**config.mk**
```make
export PLATFORM = asap7
export DESIGN_NAME = cu_fsm_ws
export DESIGN_NICKNAME = d
export VERILOG_FILES = /design/src/rtl/cu_fsm_pkg.sv /design/src/rtl/cu_fsm_ws_intr_arb.sv /design/src/rtl/cu_fsm_ws.sv
export SDC_FILE = /design/constraint.sdc
export NUM_CORES = 1
export LEC_CHECK = 0
export BUFFER_PORTS_ARGS = -buffer_cell BUFx2_ASAP7_75t_R
export CORE_AREA = 1 1 5.1 5.3
export CORNER = BC
export CTS_CLUSTER_SIZE = 8
export DETAILED_ROUTE_END_ITERATION = 12
export DIE_AREA = 0 0 6.1 6.3
export PLACE_DENSITY = 0.64
export SYNTH_ARGS = -nofsm -noshare
export SYNTH_HDL_FRONTEND = slang
export SYNTH_HIERARCHICAL = 1
export SYNTH_MINIMUM_KEEP_SIZE = 0
export SYNTH_SLANG_ARGS = --single-unit
```
**constraint.sdc**
```tcl
# times in ps, capacitances in fF
create_clock -name CLK -period 207 [get_ports CLK]
set_input_delay 41.4 -clock CLK [delete_from_list [all_inputs] [get_ports CLK]]
set_output_delay 41.4 -clock CLK [all_outputs]
set_load 2 [all_outputs]
```
**src/rtl/cu_fsm_pkg.sv**
```systemverilog
// Shared types and constants for the cu_fsm_ws multicycle control unit.
// ST_INTR exists only when CU_FSM_WS_INTR_EN is defined.
package cu_fsm_pkg;

  localparam int MEM_LAT_MIN = 1;
  localparam int MEM_LAT_MAX = 4;
  localparam int N_INTR_MIN  = 1;
  localparam int N_INTR_MAX  = 8;

  localparam logic [6:0] OPC_LOAD   = 7'b0000011;
  localparam logic [6:0] OPC_STORE  = 7'b0100011;
  localparam logic [6:0] OPC_BRANCH = 7'b1100011;
  localparam logic [6:0] OPC_LUI    = 7'b0110111;
  localparam logic [6:0] OPC_AUIPC  = 7'b0010111;
  localparam logic [6:0] OPC_JAL    = 7'b1101111;
  localparam logic [6:0] OPC_JALR   = 7'b1100111;
  localparam logic [6:0] OPC_OP     = 7'b0110011;
  localparam logic [6:0] OPC_OP_IMM = 7'b0010011;
  localparam logic [6:0] OPC_SYSTEM = 7'b1110011;

  localparam logic [2:0] F3_MRET = 3'b000;

  typedef enum logic [1:0] {
    ST_FETCH,
    ST_EXEC,
    ST_WB
`ifdef CU_FSM_WS_INTR_EN
    , ST_INTR
`endif
  } state_t;

  typedef struct packed {
    logic pc_write;
    logic reg_write;
    logic mem_we2;
    logic mem_rden1;
    logic mem_rden2;
    logic csr_we;
    logic mret_exec;
  } ctrl_t;

endpackage

```
**src/rtl/cu_fsm_ws_intr_arb.sv**
```systemverilog
// Interrupt arbiter: rising-edge detection, sticky pending bits and a
// fixed-priority (lowest index wins) encoder. Synchronous active-high reset.
module intr_arb #(
  parameter int N_INTR = 1
) (
  input  logic                                        clk,
  input  logic                                        rst,
  input  logic [N_INTR-1:0]                           intr,
  input  logic                                        clr,
  input  logic [((N_INTR > 1) ? $clog2(N_INTR) : 1)-1:0] clr_id,
  output logic                                        any_pending,
  output logic [((N_INTR > 1) ? $clog2(N_INTR) : 1)-1:0] win_id
);

  localparam int ID_W = (N_INTR > 1) ? $clog2(N_INTR) : 1;

  logic [N_INTR-1:0] intr_q;
  logic [N_INTR-1:0] pending_q;
  logic [N_INTR-1:0] rise;
  logic [N_INTR-1:0] clr_mask;

  assign rise        = intr & ~intr_q;
  assign any_pending = |pending_q;

  // NOTE: every always_comb output gets a default before any branch, so no latch is inferred.
  always_comb begin
    clr_mask = '0;
    for (int i = 0; i < N_INTR; i++) begin
      clr_mask[i] = clr && (clr_id == ID_W'(i));
    end
  end

  // Scan from the top down so the lowest pending index is the last one written.
  always_comb begin
    win_id = '0;
    for (int i = N_INTR - 1; i >= 0; i--) begin
      if (pending_q[i]) win_id = ID_W'(i);
    end
  end

  // NOTE: state registers use non-blocking assignments so all flops update from pre-edge values.
  always_ff @(posedge clk) begin
    if (rst) begin
      intr_q    <= '0;
      pending_q <= '0;
    end else begin
      intr_q    <= intr;
      // A fresh edge on a line being cleared this cycle keeps it pending.
      pending_q <= (pending_q & ~clr_mask) | rise;
    end
  end

endmodule

```
**src/rtl/cu_fsm_ws.sv**
```systemverilog
// Multicycle control FSM (fetch / exec / writeback) with optional interrupt
// entry, compiled in only when CU_FSM_WS_INTR_EN is defined.
module cu_fsm_ws
  import cu_fsm_pkg::*;
#(
  parameter int MEM_LAT = 1,
  parameter int N_INTR  = 1
) (
  input  logic                                        CLK,
  input  logic                                        RST,
  input  logic [N_INTR-1:0]                           INTR,
  input  logic                                        mie,
  input  logic [6:0]                                  opcode,
  input  logic [2:0]                                  func3,
  output logic                                        PCWrite,
  output logic                                        regWrite,
  output logic                                        memWE2,
  output logic                                        memRDEN1,
  output logic                                        memRDEN2,
  output logic                                        csr_WE,
  output logic                                        mret_exec,
  output logic                                        int_taken,
  output logic [((N_INTR > 1) ? $clog2(N_INTR) : 1)-1:0] intr_id
);

  localparam int ID_W  = (N_INTR > 1) ? $clog2(N_INTR) : 1;
  localparam int CNT_W = $clog2(MEM_LAT_MAX);
  localparam logic [CNT_W-1:0] LAST_WAIT = CNT_W'(MEM_LAT - 1);

  if (MEM_LAT < MEM_LAT_MIN || MEM_LAT > MEM_LAT_MAX) begin : g_bad_mem_lat
    $error("cu_fsm_ws: MEM_LAT outside legal range");
  end
  if (N_INTR < N_INTR_MIN || N_INTR > N_INTR_MAX) begin : g_bad_n_intr
    $error("cu_fsm_ws: N_INTR outside legal range");
  end

  state_t           state_q, state_d, next_instr;
  logic [CNT_W-1:0] wait_q, wait_d;
  logic             last_wait;
  ctrl_t            ctrl, ctrl_o;

  assign last_wait = (wait_q == LAST_WAIT);

  always_ff @(posedge CLK) begin
    if (RST) begin
      state_q <= ST_FETCH;
      wait_q  <= '0;
    end else begin
      state_q <= state_d;
      wait_q  <= wait_d;
    end
  end

  always_comb begin
    state_d = state_q;
    wait_d  = wait_q;
    ctrl    = '0;
    unique case (state_q)
      ST_FETCH: begin
        ctrl.mem_rden1 = 1'b1;
        if (last_wait) begin
          wait_d  = '0;
          state_d = ST_EXEC;
        end else begin
          wait_d = wait_q + 1'b1;
        end
      end
      ST_EXEC: begin
        ctrl.pc_write = 1'b1;
        state_d       = next_instr;
        case (opcode)
          OPC_LOAD: begin
            ctrl.pc_write  = 1'b0;
            ctrl.mem_rden2 = 1'b1;
            state_d        = ST_WB;
          end
          OPC_STORE: ctrl.mem_we2 = 1'b1;
          OPC_BRANCH: ;
          OPC_LUI, OPC_AUIPC, OPC_JAL, OPC_JALR, OPC_OP, OPC_OP_IMM:
            ctrl.reg_write = 1'b1;
          OPC_SYSTEM: begin
            if (func3 == F3_MRET) begin
              ctrl.mret_exec = 1'b1;
            end else begin
              ctrl.csr_we    = 1'b1;
              ctrl.reg_write = 1'b1;
            end
          end
          default: ;
        endcase
      end
      ST_WB: begin
        if (last_wait) begin
          ctrl.reg_write = 1'b1;
          ctrl.pc_write  = 1'b1;
          wait_d         = '0;
          state_d        = next_instr;
        end else begin
          wait_d = wait_q + 1'b1;
        end
      end
`ifdef CU_FSM_WS_INTR_EN
      ST_INTR: begin
        ctrl.pc_write = 1'b1;
        state_d       = ST_FETCH;
      end
`endif
      default: state_d = ST_FETCH;
    endcase
  end

  // Reset forces every strobe low combinationally, even mid-instruction.
  assign ctrl_o    = RST ? '0 : ctrl;
  assign PCWrite   = ctrl_o.pc_write;
  assign regWrite  = ctrl_o.reg_write;
  assign memWE2    = ctrl_o.mem_we2;
  assign memRDEN1  = ctrl_o.mem_rden1;
  assign memRDEN2  = ctrl_o.mem_rden2;
  assign csr_WE    = ctrl_o.csr_we;
  assign mret_exec = ctrl_o.mret_exec;

`ifdef CU_FSM_WS_INTR_EN
  logic            any_pending;
  logic [ID_W-1:0] win_id;
  logic [ID_W-1:0] intr_id_q;

  intr_arb #(.N_INTR(N_INTR)) u_intr_arb (
    .clk         (CLK),
    .rst         (RST),
    .intr        (INTR),
    .clr         (state_q == ST_INTR),
    .clr_id      (intr_id_q),
    .any_pending (any_pending),
    .win_id      (win_id)
  );

  assign next_instr = (mie && any_pending) ? ST_INTR : ST_FETCH;

  // Only ST_EXEC/ST_WB can select ST_INTR, so this captures the winner on entry.
  always_ff @(posedge CLK) begin
    if (RST) begin
      intr_id_q <= '0;
    end else if (state_d == ST_INTR) begin
      intr_id_q <= win_id;
    end
  end

  assign int_taken = !RST && (state_q == ST_INTR);
  assign intr_id   = int_taken ? intr_id_q : '0;
`else
  logic unused_intr;
  assign unused_intr = ^{INTR, mie};
  assign next_instr  = ST_FETCH;
  assign int_taken   = 1'b0;
  assign intr_id     = '0;
`endif

endmodule

```
* Word-level counts from Yosys, hierarchy flattened *
Cells that the tools add are included.
W data, S select, Z words.

storage, ports and cells
  bits in registers = 4
  latch bits = 0
  bits in writable memories = 0
  memory bits (read-only) = 0
  output and inout port bits = 9
  memories kept = 0

operators by class
  $add $sub $neg = 1
  multiply operators = 0
  divide/modulo/power cells = 0
  order comparisons = 0
  equality and inequality tests = 13
  shift operators = 0
  mux-type cells = 18
  bitwise logic cells = 0
  reductions and logical operators = 6

operators with widths
  kind                   number
  $eq A7 B6 Y1 const B   3
  $eq A7 B7 Y1 const B   3
  $eq A7 B5 Y1 const B   2
  $mux W2                6
  $eq A7 B2 Y1 const B   1
  $mux W1                7
  $mux W7                1
  $pmux W2 S3            1
  $reduce_or A6 Y1       1
  $logic_not A2 Y1       2
  $ne A2 B2 Y1 const B   2
  $pmux W2 S2            1
  $logic_not A3 Y1       1
  $mux W3                1
  $add A2 B1 Y2 const B  1
  $eq A2 B1 Y1 const B   1
  $eq A2 B2 Y1 const B   1
  $pmux W1 S2            1
  $reduce_and A2 Y1      1
  $reduce_or A2 Y1       1

* Depth between registers and ports, before layout *
Gate-level depths: netlist (run 1).

  word-level depth = 5
  mapped depth = 4
  depth with buffers taken out = 4

* Worst setup path after synthesis (run 1) *
Ideal clock, no wire load.

  path type = register to output
  from = reg state_q[0]
  to = out regWrite
  arrival = 145.6 ps
  required time = 165.6 ps
  slack = 20.0 ps
  cell stages (with the launch flop) = 5
  path through = DFFHQNx1 INVx2 AND5x2 AND5x2 AO221x2

on the way
  cells in the longest elaborated chain, start to end = 3

ends and longest elaborated chain
  element                                              line              RTL
  from (decl)                                          cu_fsm_ws.sv:37   state_t state_q, state_d, next_instr;
  from (signal assigned)                               cu_fsm_ws.sv:49   state_q <= state_d;
  $eq A2 B2 Y1 / $eq A2 B1 Y1 (equally long branches)  cu_fsm_ws.sv:58   unique case (state_q)
  $pmux W2 S2 *                                        cu_fsm_ws.sv:58
  $mux W7 *                                            cu_fsm_ws.sv:113  assign ctrl_o = RST ? '0 : ctrl;
  to (decl)                                            cu_fsm_ws.sv:16   output logic regWrite,

Every way passes the cells marked *; elsewhere a longest branch is shown, timed or not.

* Worst setup path in the final report (run 1) *
  from = in opcode[0]
  to = out regWrite

on the way
  cells in the longest elaborated chain, start to end = 5

ends and longest elaborated chain
  element                                     line              RTL
  from (decl)                                 cu_fsm_ws.sv:13   input logic [6:0] opcode,
  $eq A7 B6 Y1, or another cell as far along  cu_fsm_ws.sv:71   case (opcode)
  $reduce_or A6 Y1                            cu_fsm_ws.sv:71
  $pmux W1 S2 *                               cu_fsm_ws.sv:71
  $pmux W2 S2 *                               cu_fsm_ws.sv:58
  $mux W7 *                                   cu_fsm_ws.sv:113

Marks and branches as above.

==> results of run 1 <==
critical path: cells and delay by family:
kind | cells | cell delay (ps)
compound gates | 1 | 16
buf+inv | 2 | 28
simple gates | 3 | 74
area by class of cell:
| cell class | count | area (sq um) |
|---|---|---|
| Fill cell | 105 | 8.194 |
| Clock buffer | 3 | 0.2187 |
| Tie cell | 2 | 0.08748 |
| Timing Repair Buffer | 25 | 1.925 |
| Tap cell | 30 | 0.8748 |
| Inverter | 8 | 0.3937 |
| Sequential cell | 4 | 1.166 |
| Multi-Input combinational cell | 32 | 3.543 |
kinds of logic (layout without fill, tap and decap cells):
family,Yosys count,in the layout
other cells,1,2
buf+inv,11,36
flops,4,4
simple gates,24,24
compound gates,8,8
how the worst max path moves through the flow:
stage	slack [ps]	cells past startpoint	startpoint	end
6_report	5	6	opcode[0]	regWrite
2_1_floorplan	20	4	state_q[0]	regWrite
3_3_place_gp	5	6	opcode[0]	regWrite
5_1_grt	2	5	state_q[0]	regWrite
3_5_place_dp	5	6	opcode[0]	regWrite
4_1_cts	5	6	opcode[0]	regWrite
registers in the layout (all words and copies together), names as in the netlist:
name	cells
wait_q	2
state_q	2
cell usage in the layout, fill, tap and decap left out:
| cell type | n |
|---|---|
| OAI21x1 | 2 |
| INVx3 | 1 |
| AND3x1 | 9 |
| OR4x1 | 1 |
| AOI21x1 | 1 |
| BUFx2 | 21 |
| OA21x2 | 2 |
| AO21x1 | 1 |
| OA211x2 | 1 |
| INVx1 | 6 |
| DFFHQNx1 | 4 |
| INVx2 | 1 |
| AND4x1 | 1 |
| NAND2x1 | 1 |
| AND2x4 | 1 |
| AND5x1 | 1 |
| AO221x2 | 1 |
| AND5x2 | 2 |
| OR2x2 | 1 |
| NOR2x1 | 3 |
| TIELOx1 | 2 |
| OR3x1 | 4 |
| BUFx3 | 7 |
metal layers:
metal | GRT usage [%] | wire length, um
M2 | 6.653 | 34
M3 | 6.591 | 49
M4 | 2.982 | 13
M5 | 2.612 | 11
M6 | 0 | 0
M7 | 0 | 0
repair_timing:
item | CTS | global route
endpoints found under the hold margin | 0 | 0
hold buffers | 0 | 0
setup buffers | 1 | 0
endpoints found under the setup margin | 2 | 0
power groups by stage:
stage | combinational [mW] | sequential (mW) | clock [mW]
after floorplan | 0.0108 | 0.0315 | 0
after global placement | 0.0219 | 0.0309 | 0
after detailed placement | 0.0220 | 0.0309 | 0
after CTS | 0.0228 | 0.0304 | 0.0307
after global routing | 0.0239 | 0.0303 | 0.0323
final | 0.0228 | 0.0304 | 0.0305
==> metrics.txt, run 1 <==
post-synthesis adder-cell area fraction 0%; GPL Wtd Cong 0.4637; Tcrit/Tclk final a little over nine tenths; synth unique cells 22; placed cell areas between 7 and 8 sq um; Final WS setup 5.179 ps; Clock Sinks 4; Logic pwr share approximately 27%; largest family of logic cells by synthesized area simple AND/OR/NAND/NOR gates; max-slew violation count 0; Non-Filler Instances roughly 100; DP HPWL 96.90 um; clock transition at the registers of the reported paths 7 ps; synthesized-area fraction occupied by ao, oa, aoi and oai cells between 10% and 20%; clock share of power between 30 and 40%; H-tree Lvls 1; gr ovfl total 0; XOR/XNOR share of the synthesized area 0%; Hold Crit Class in2reg; Internal Power 0.06026 mW; share of layout cells above drive strength 1 between 50% and 60%; Synth Instances between 40 and 50; CTS tree built; Crit path largest cell delay 30 ps; synth cell count leaders AND3x1 (9), INVx1 (6), DFFHQNx1 (4), OR3x1 (4); DIE WIDTH around 6.1 um; die area 38.43 sq um; diodes inserted 0; Switching Share 27.93%; worst vdd ir about 3400 uV; IO buf count 18; final core occ 50.04%; FFs w/ async S/R, synth 0%; WHS Path Cells 2; worst reg2reg setup slack 98 ps; RSZ-0062 raised after global routing false; HP Start RST; total power around 0.084 mW; Required @ worst endpoint 166 ps; Net Sw Power around 0.023 mW; Hold Vio Cnt, Final 0; WP data arrival approximately 160 ps; first-pass GRT wire length 182 um; startpoint type of the worst setup path primary input; Clock Path Buffers 2; WHS Endpoint state_q[1]; Crit Path Category in2out; Worst-Skew Late Latency 25 ps; row count 15; largest net degree at the start of global routing 7; FF-to-FF End state_q[1]; CP max stage cell AND5x2; R2R depth 4; synth top area cells DFFHQNx1 (22%), AND3x1 (15%), AND5x2 (11%); Flop pwr share 36.3%; maximum clock rate between 4 and 5 GHz; post-DR vias/cell roughly 5; power density over the cells around 10000 nW/um^2; slew margin rel. between 80 and 90%; Worst Tran Pin Value slightly below 40 ps; Setup WS pre-CTS ~4.9 ps; Main synth FF type DFFHQNx1; initial core utilization 32.71%; part of the Yosys area used for sequential elements 21.74%; routed len/inst ~1.0 um; vias in the first global route ~540; outcome finished clean; drc violations 0; final setup violation count 0; placed insts 100; core footprint 16.40 sq um; Detail Route Antenna Nets 0; Pre-antenna DRT Iters 2; critical path cell sequence BUFx2, AND2x4, AND5x2, AND5x2, AO221x2, BUFx2; simple-gate share of the synthesized area a little under 50%; leakage 4.926 nW; Yosys top cell by area DFFHQNx1; Layout area overhead 53.00%; crit path capture type output port; Mean Syn Cell Area 0.1118 sq um; Die Height roughly 6.3 um; Synth warnings 32; Period minus WS final 201.8 ps; WHS roughly 25 ps; net count reported at finish 90; Yosys top cell area share between 20 and 25%; max-cap viol count 0; Detailed Route Iter0 Violations 3; reg2reg start wait_q[0]; TritonCTS buffer count 3; Final Instance Area 8.209 sq um; CTS root buffer BUFx2; gr usage total approximately 3.8%; setup TNS 0 ps; FF+latch count, synth 4; skew final 0.7818 ps; Cell Area, Synth 5.365 sq um; routed via count approximately 510; total routed wirelength ~110 um; count leader, synth AND3x1; Crit Path Max Fanout 2; CTS resizes 0; Top-Level Pins 23
Power figures use the tool's default switching activity.
==> run 2: changes to the inputs <==
ABC_AREA = 1   (was not set)
PLACE_DENSITY = 0.68   (was 0.64)
==> run 2 against run 1 <==
Utilization up 0.53 points. Synthesized area rose by 13%. Global-route usage is 0.092 points higher. Critical path depth down 1. Critical path type is now reg2out. Clock skew increased by 0.26 ps. Final cell count grew 3.8%. Combinational power up 6%. Die area did not move. Cell area up 1.1%. First-iteration DRC count is 33% lower. Sequential power barely moved.
==> metrics.txt, run 2 <==
outcome finished clean; Final Instance Area about 8.3 sq um; number of setup buffers added after CTS 0; hold-fix buffers at CTS 0; Die Height 6.300 um; Crit Path Category reg2out; Synth Instances 58; maximum clock rate about 5.2 GHz; Cell Area, Synth about 6.1 sq um; Main synth FF type DFFHQNx1; first-pass GRT wire length between 150 and 200 um; Detail Route Antenna Nets 0; Period minus WS final about 190 ps; Worst-Skew Late Latency between 20 and 30 ps; synth top area cells DFFHQNx1 (19%), NOR2x1 (10%), AOI21x1 (7.7%); Yosys top cell area share 19.28%; wire length on M3 roughly 47 um; Worst Tran Pin Value roughly 33 ps; H-tree Lvls 1; CTS tree built; max-slew violation count 0; crit path capture type output port; setup TNS 0 ps; most frequent cells in the layout BUFx2 (21), INVx1 (8), NOR2x1 (7); gr ovfl total 0; placed insts ~110; CTS resizes 0; TritonCTS buffer count 3; Clock Path Buffers 2; # fillers between 90 and 100; part of the Yosys area used for sequential elements just under 20%; final core occ 50.58%; net count reported at finish 94; routed len/inst about 0.95 um; Synth warnings 32; DIE WIDTH slightly above 6 um; gr usage total 3.862%; Setup WS pre-CTS ~26 ps; placed cell areas between 8 and 9 sq um; Tcrit/Tclk final approximately 92%; CP max stage cell DFFHQNx1; synth cell count leaders INVx1 (8), NOR2x1 (7), NAND2x1 (5); Final WS setup 15.90 ps; critical path cell sequence INVx5, AND3x4, AND2x4, AND3x2, BUFx2; Detailed Route Iter0 Violations 2; Layout area overhead 37.10%; core footprint 16.40 sq um; post-DR vias/cell ~4.7; CTS root buffer BUFx2; startpoint type of the worst setup path flip-flop; max-cap viol count 0; FF+latch count, synth 4; synth unique cells 21; Mean Syn Cell Area roughly 0.10 sq um; Top-Level Pins 23; WHS ~28 ps; Crit path largest cell delay around 46 ps; RSZ-0062 raised after global routing false; most common cell after layout, fill and taps aside BUFx2; CP delay by family, top simple AND/OR/NAND/NOR gates; WP buf/inv 2; skew final about 1.0 ps; FFs w/ async S/R, synth 0%; Hold Crit Class in2reg; M4 routed WL about 14 um; IO buf count 18; Pre-antenna DRT Iters 2; share of layout cells above drive strength 1 44.87%; Crit Path Max Fanout 4; row count 15; DP HPWL between 90 and 100 um; largest net degree at the start of global routing 7; Hold Vio Cnt, Final 0; final setup violation count 0; power density over the cells 10280 nW/um^2; leakage around 4.9 nW; count leader, synth INVx1; clock transition at the registers of the reported paths 7 ps; Yosys top cell by area DFFHQNx1; total routed wirelength between 100 and 150 um; total power 0.08529 mW; routed via count between 500 and 600; die area roughly 38 sq um; diodes inserted 0; Required @ worst endpoint 166 ps; drc violations 0; vias in the first global route roughly 520; WP data arrival about 150 ps; worst vdd ir about 4100 uV; Clock Sinks 4; largest registers state_q: 2 flops, wait_q: 2 flops; M2 Wirelength around 33 um; GPL Wtd Cong roughly 0.47; slew margin rel. 89.55%; Non-Filler Instances approximately 110; initial core utilization between 30% and 40%
## run 2: cell count changes in the layout (fill, tap and decap cells not counted), moves of 3 or more
cell     delta
AND3x1      -6
BUFx3       -6
NAND2x1     +4
NOR2x1      +4
AND3x2      +3
AOI21x1     +3
## run 2: worst reg2reg max path, stage delays in order (launching register included)
cell and delay, ps:
DFFHQNx1 46, BUFx3 23, OR4x1 29, AOI21x1 9
## run 2: area by class of cell
cell class | count | area [sq um] | area share [%]
clock buffers | 3 | 0.2187 | 2.636
flip-flops and latches | 4 | 1.166 | 14.06
repair buffers | 19 | 1.400 | 16.87
tie cells | 2 | 0.08748 | 1.054
inverters | 12 | 0.6269 | 7.557
well taps | 30 | 0.8748 | 10.54
multi-input cells | 38 | 3.922 | 47.28
## run 2: where the power goes
group / total, mW / leakage [nW] / switching [mW] / internal [mW]
combinational: 0.0242 / 4.16 / 0.0135 / 0.0107
sequential: 0.0307 / 0.652 / 0.000791 / 0.0299
clock: 0.0304 / 0.130 / 0.0113 / 0.0190
## run 2: layer usage
layer,GRT usage [%],share of wire (%),vias to the layer above
M7,0,0,-
M6,0,0,0
M5,1.850,7.8,0
M4,4.243,14,13
M3,7.079,46,30
M2,6.110,32,244
M1,-,-,221
## run 2: kinds of logic (layout without fill, tap and decap cells)
family	count (synthesis)	count (layout)	share of synthesized area [%]
simple gates	27	27	45.06
compound gates	11	11	19.76
buf+inv	15	34	15.18
flops	4	4	19.28
other cells	1	2	0.7229
## run 2: path summary, 6_finish.rpt
path / start / slack (ps) / depth (start not counted) / endpoint
max: state_q[0] / 16 / 5 / memWE2
min: RST / 28 / 2 / state_q[1]
max reg2reg: state_q[0] / 88 / 3 / state_q[1]
min reg2reg: wait_q[1] / 44 / 1 / state_q[0]
==> run 3: changes to the inputs <==
CELL_PAD_IN_SITES_DETAIL_PLACEMENT = 0   (was not set)
CELL_PAD_IN_SITES_GLOBAL_PLACEMENT = 1   (was not set)
CORE_AREA = not set   (was 1 1 5.1 5.3)
CORE_UTILIZATION = 34   (was not set)
CTS_BUF_LIST = BUFx8_ASAP7_75t_R   (was not set)
DIE_AREA = not set   (was 0 0 6.1 6.3)
PLACE_DENSITY = 0.83   (was 0.68)
==> run 3 against run 2 <==
Via count is 1.8% lower. Fmax shrank 2.2%. Global-route usage rose by 0.37 points. Total power grew 57%. Largest cell class unchanged. Non-clock buffer count did not move. First-iteration DRC count shrank 50%. Sequential cell count did not move. Setup slack worse by 4.4 ps. Utilization rose by 0.50 points. Register-to-register slack about the same. Highest routed layer unchanged. Cell area grew 3.7%. Worst hold slack lost 5.9 ps.
==> metrics.txt, run 3 (synthesized netlist as in run 2, its figures left out) <==
startpoint type of the worst setup path flip-flop; # fillers around 100; Crit path largest cell delay approximately 45 ps; power density over the cells 15530 nW/um^2; maximum clock rate slightly above 5 GHz; Period minus WS final between 150 and 200 ps; GPL Wtd Cong approximately 0.49; Pre-antenna DRT Iters 2; Tcrit/Tclk final a little over nine tenths; gr usage total 4.232%; TritonCTS buffer count 3; initial core utilization 35.93%; IO buf count 18; H-tree Lvls 1; DP HPWL ~97 um; CTS root buffer BUFx8; RSZ-0062 raised after global routing false; routed len/inst 0.9630 um; vias in the first global route between 500 and 600; CTS resizes 0; Required @ worst endpoint 166 ps; Switching Share a little over a fifth; Worst Tran Pin Value between 30 and 40 ps; diodes inserted 0; max-cap viol count 0; slew margin rel. between 80% and 90%; critical path cell sequence INVx5, AND3x4, AND2x4, AND3x2, BUFx2; first-pass GRT wire length around 190 um; Net Sw Power 0.02784 mW; WHS approximately 22 ps; clock transition at the registers of the reported paths 6 ps; most common cell after layout, fill and taps aside BUFx2; most frequent cells in the layout BUFx2 (18), INVx1 (8), NOR2x1 (7); drc violations 0; worst vdd ir around 5400 uV; routed via count approximately 500; Layout area overhead 42.16%; CP delay by family, top simple AND/OR/NAND/NOR gates; max-slew violation count 0; CTS tree built; Crit Path Category reg2out; Detail Route Antenna Nets 0; Hold Vio Cnt, Final 0; crit path capture type output port; share of layout cells above drive strength 1 approximately 45%; Top-Level Pins 23; clock share of power between 50% and 60%; Worst-Skew Late Latency a little over 30 ps; CP max stage cell DFFHQNx1; Detailed Route Iter0 Violations 1; gr ovfl total 0; Die Height around 6.2 um; total power 0.1336 mW; net count reported at finish 94; Logic pwr share between 10% and 20%; Non-Filler Instances roughly 110; largest registers state_q: 2 flops, wait_q: 2 flops; die area between 30 and 40 sq um; Crit Path Max Fanout 4; WP data arrival 154 ps; Internal Power 0.1057 mW; skew final approximately 0.27 ps; Hold Crit Class in2reg; number of setup buffers added after CTS 0; final setup violation count 0; DIE WIDTH ~6.2 um; WP buf/inv 2; Clock Path Buffers 2; leakage around 5.3 nW; hold-fix buffers at CTS 0; placed insts 105; largest net degree at the start of global routing 7; total routed wirelength about 100 um; final core occ between 50% and 60%; setup TNS 0 ps; Clock Sinks 4; core footprint around 17 sq um; outcome finished clean; row count 15; post-DR vias/cell ~4.6; Flop pwr share 23.0%
[run 3: cell types whose count changed in the layout (fill, tap and decap cells not counted)]
cell / before / now
BUFx2: 21 / 18
BUFx8: 0 / 3
[run 3: metrics by stage]
| step | area, sq um | setup slack (ps) |
|---|---|---|
| floorplan | 6.094 | 53.78 |
| detailed placement | 8.077 | 25.72 |
| finish | 8.602 | 11.52 |
| CTS | 8.602 | 11.32 |
| global placement | 8.077 | 25.47 |
| global route | 8.602 | 7.707 |
[run 3: final timing paths]
| check | start | slack, ps | to | cells after the start |
|---|---|---|---|---|
| worst max register to register | state_q[0] | 89 | state_q[0] | 3 |
| worst max-delay path | state_q[0] | 12 | mret_exec | 5 |
| worst min-delay path | RST | 22 | state_q[1] | 2 |
| worst min register to register | wait_q[1] | 46 | state_q[0] | 1 |
[run 3: cell type report]
cell class,count,area (sq um),area share [%]
Tap cell,30,0.8748,10.17
Sequential cell,4,1.166,13.56
Clock buffer,3,0.5249,6.102
Timing Repair Buffer,19,1.400,16.27
Inverter,12,0.6269,7.288
Tie cell,2,0.08748,1.017
Multi-Input combinational cell,38,3.922,45.59
[run 3: power by group through the flow]
stage / combinational (mW) / sequential (mW) / clock [mW]
after CTS: 0.0244 / 0.0307 / 0.0792
after global placement: 0.0242 / 0.0313 / 0
after detailed placement: 0.0243 / 0.0313 / 0
after global routing: 0.0255 / 0.0308 / 0.0805
after floorplan: 0.0174 / 0.0308 / 0
final: 0.0242 / 0.0307 / 0.0786
[run 3: layer usage]
layer	global-route usage [%]	vias up	routed length (um)
M7	0	-	0
M2	6.743	233	31
M6	0	0	0
M1	-	221	-
M4	4.519	13	15
M3	7.080	32	44
M5	2.969	0	12
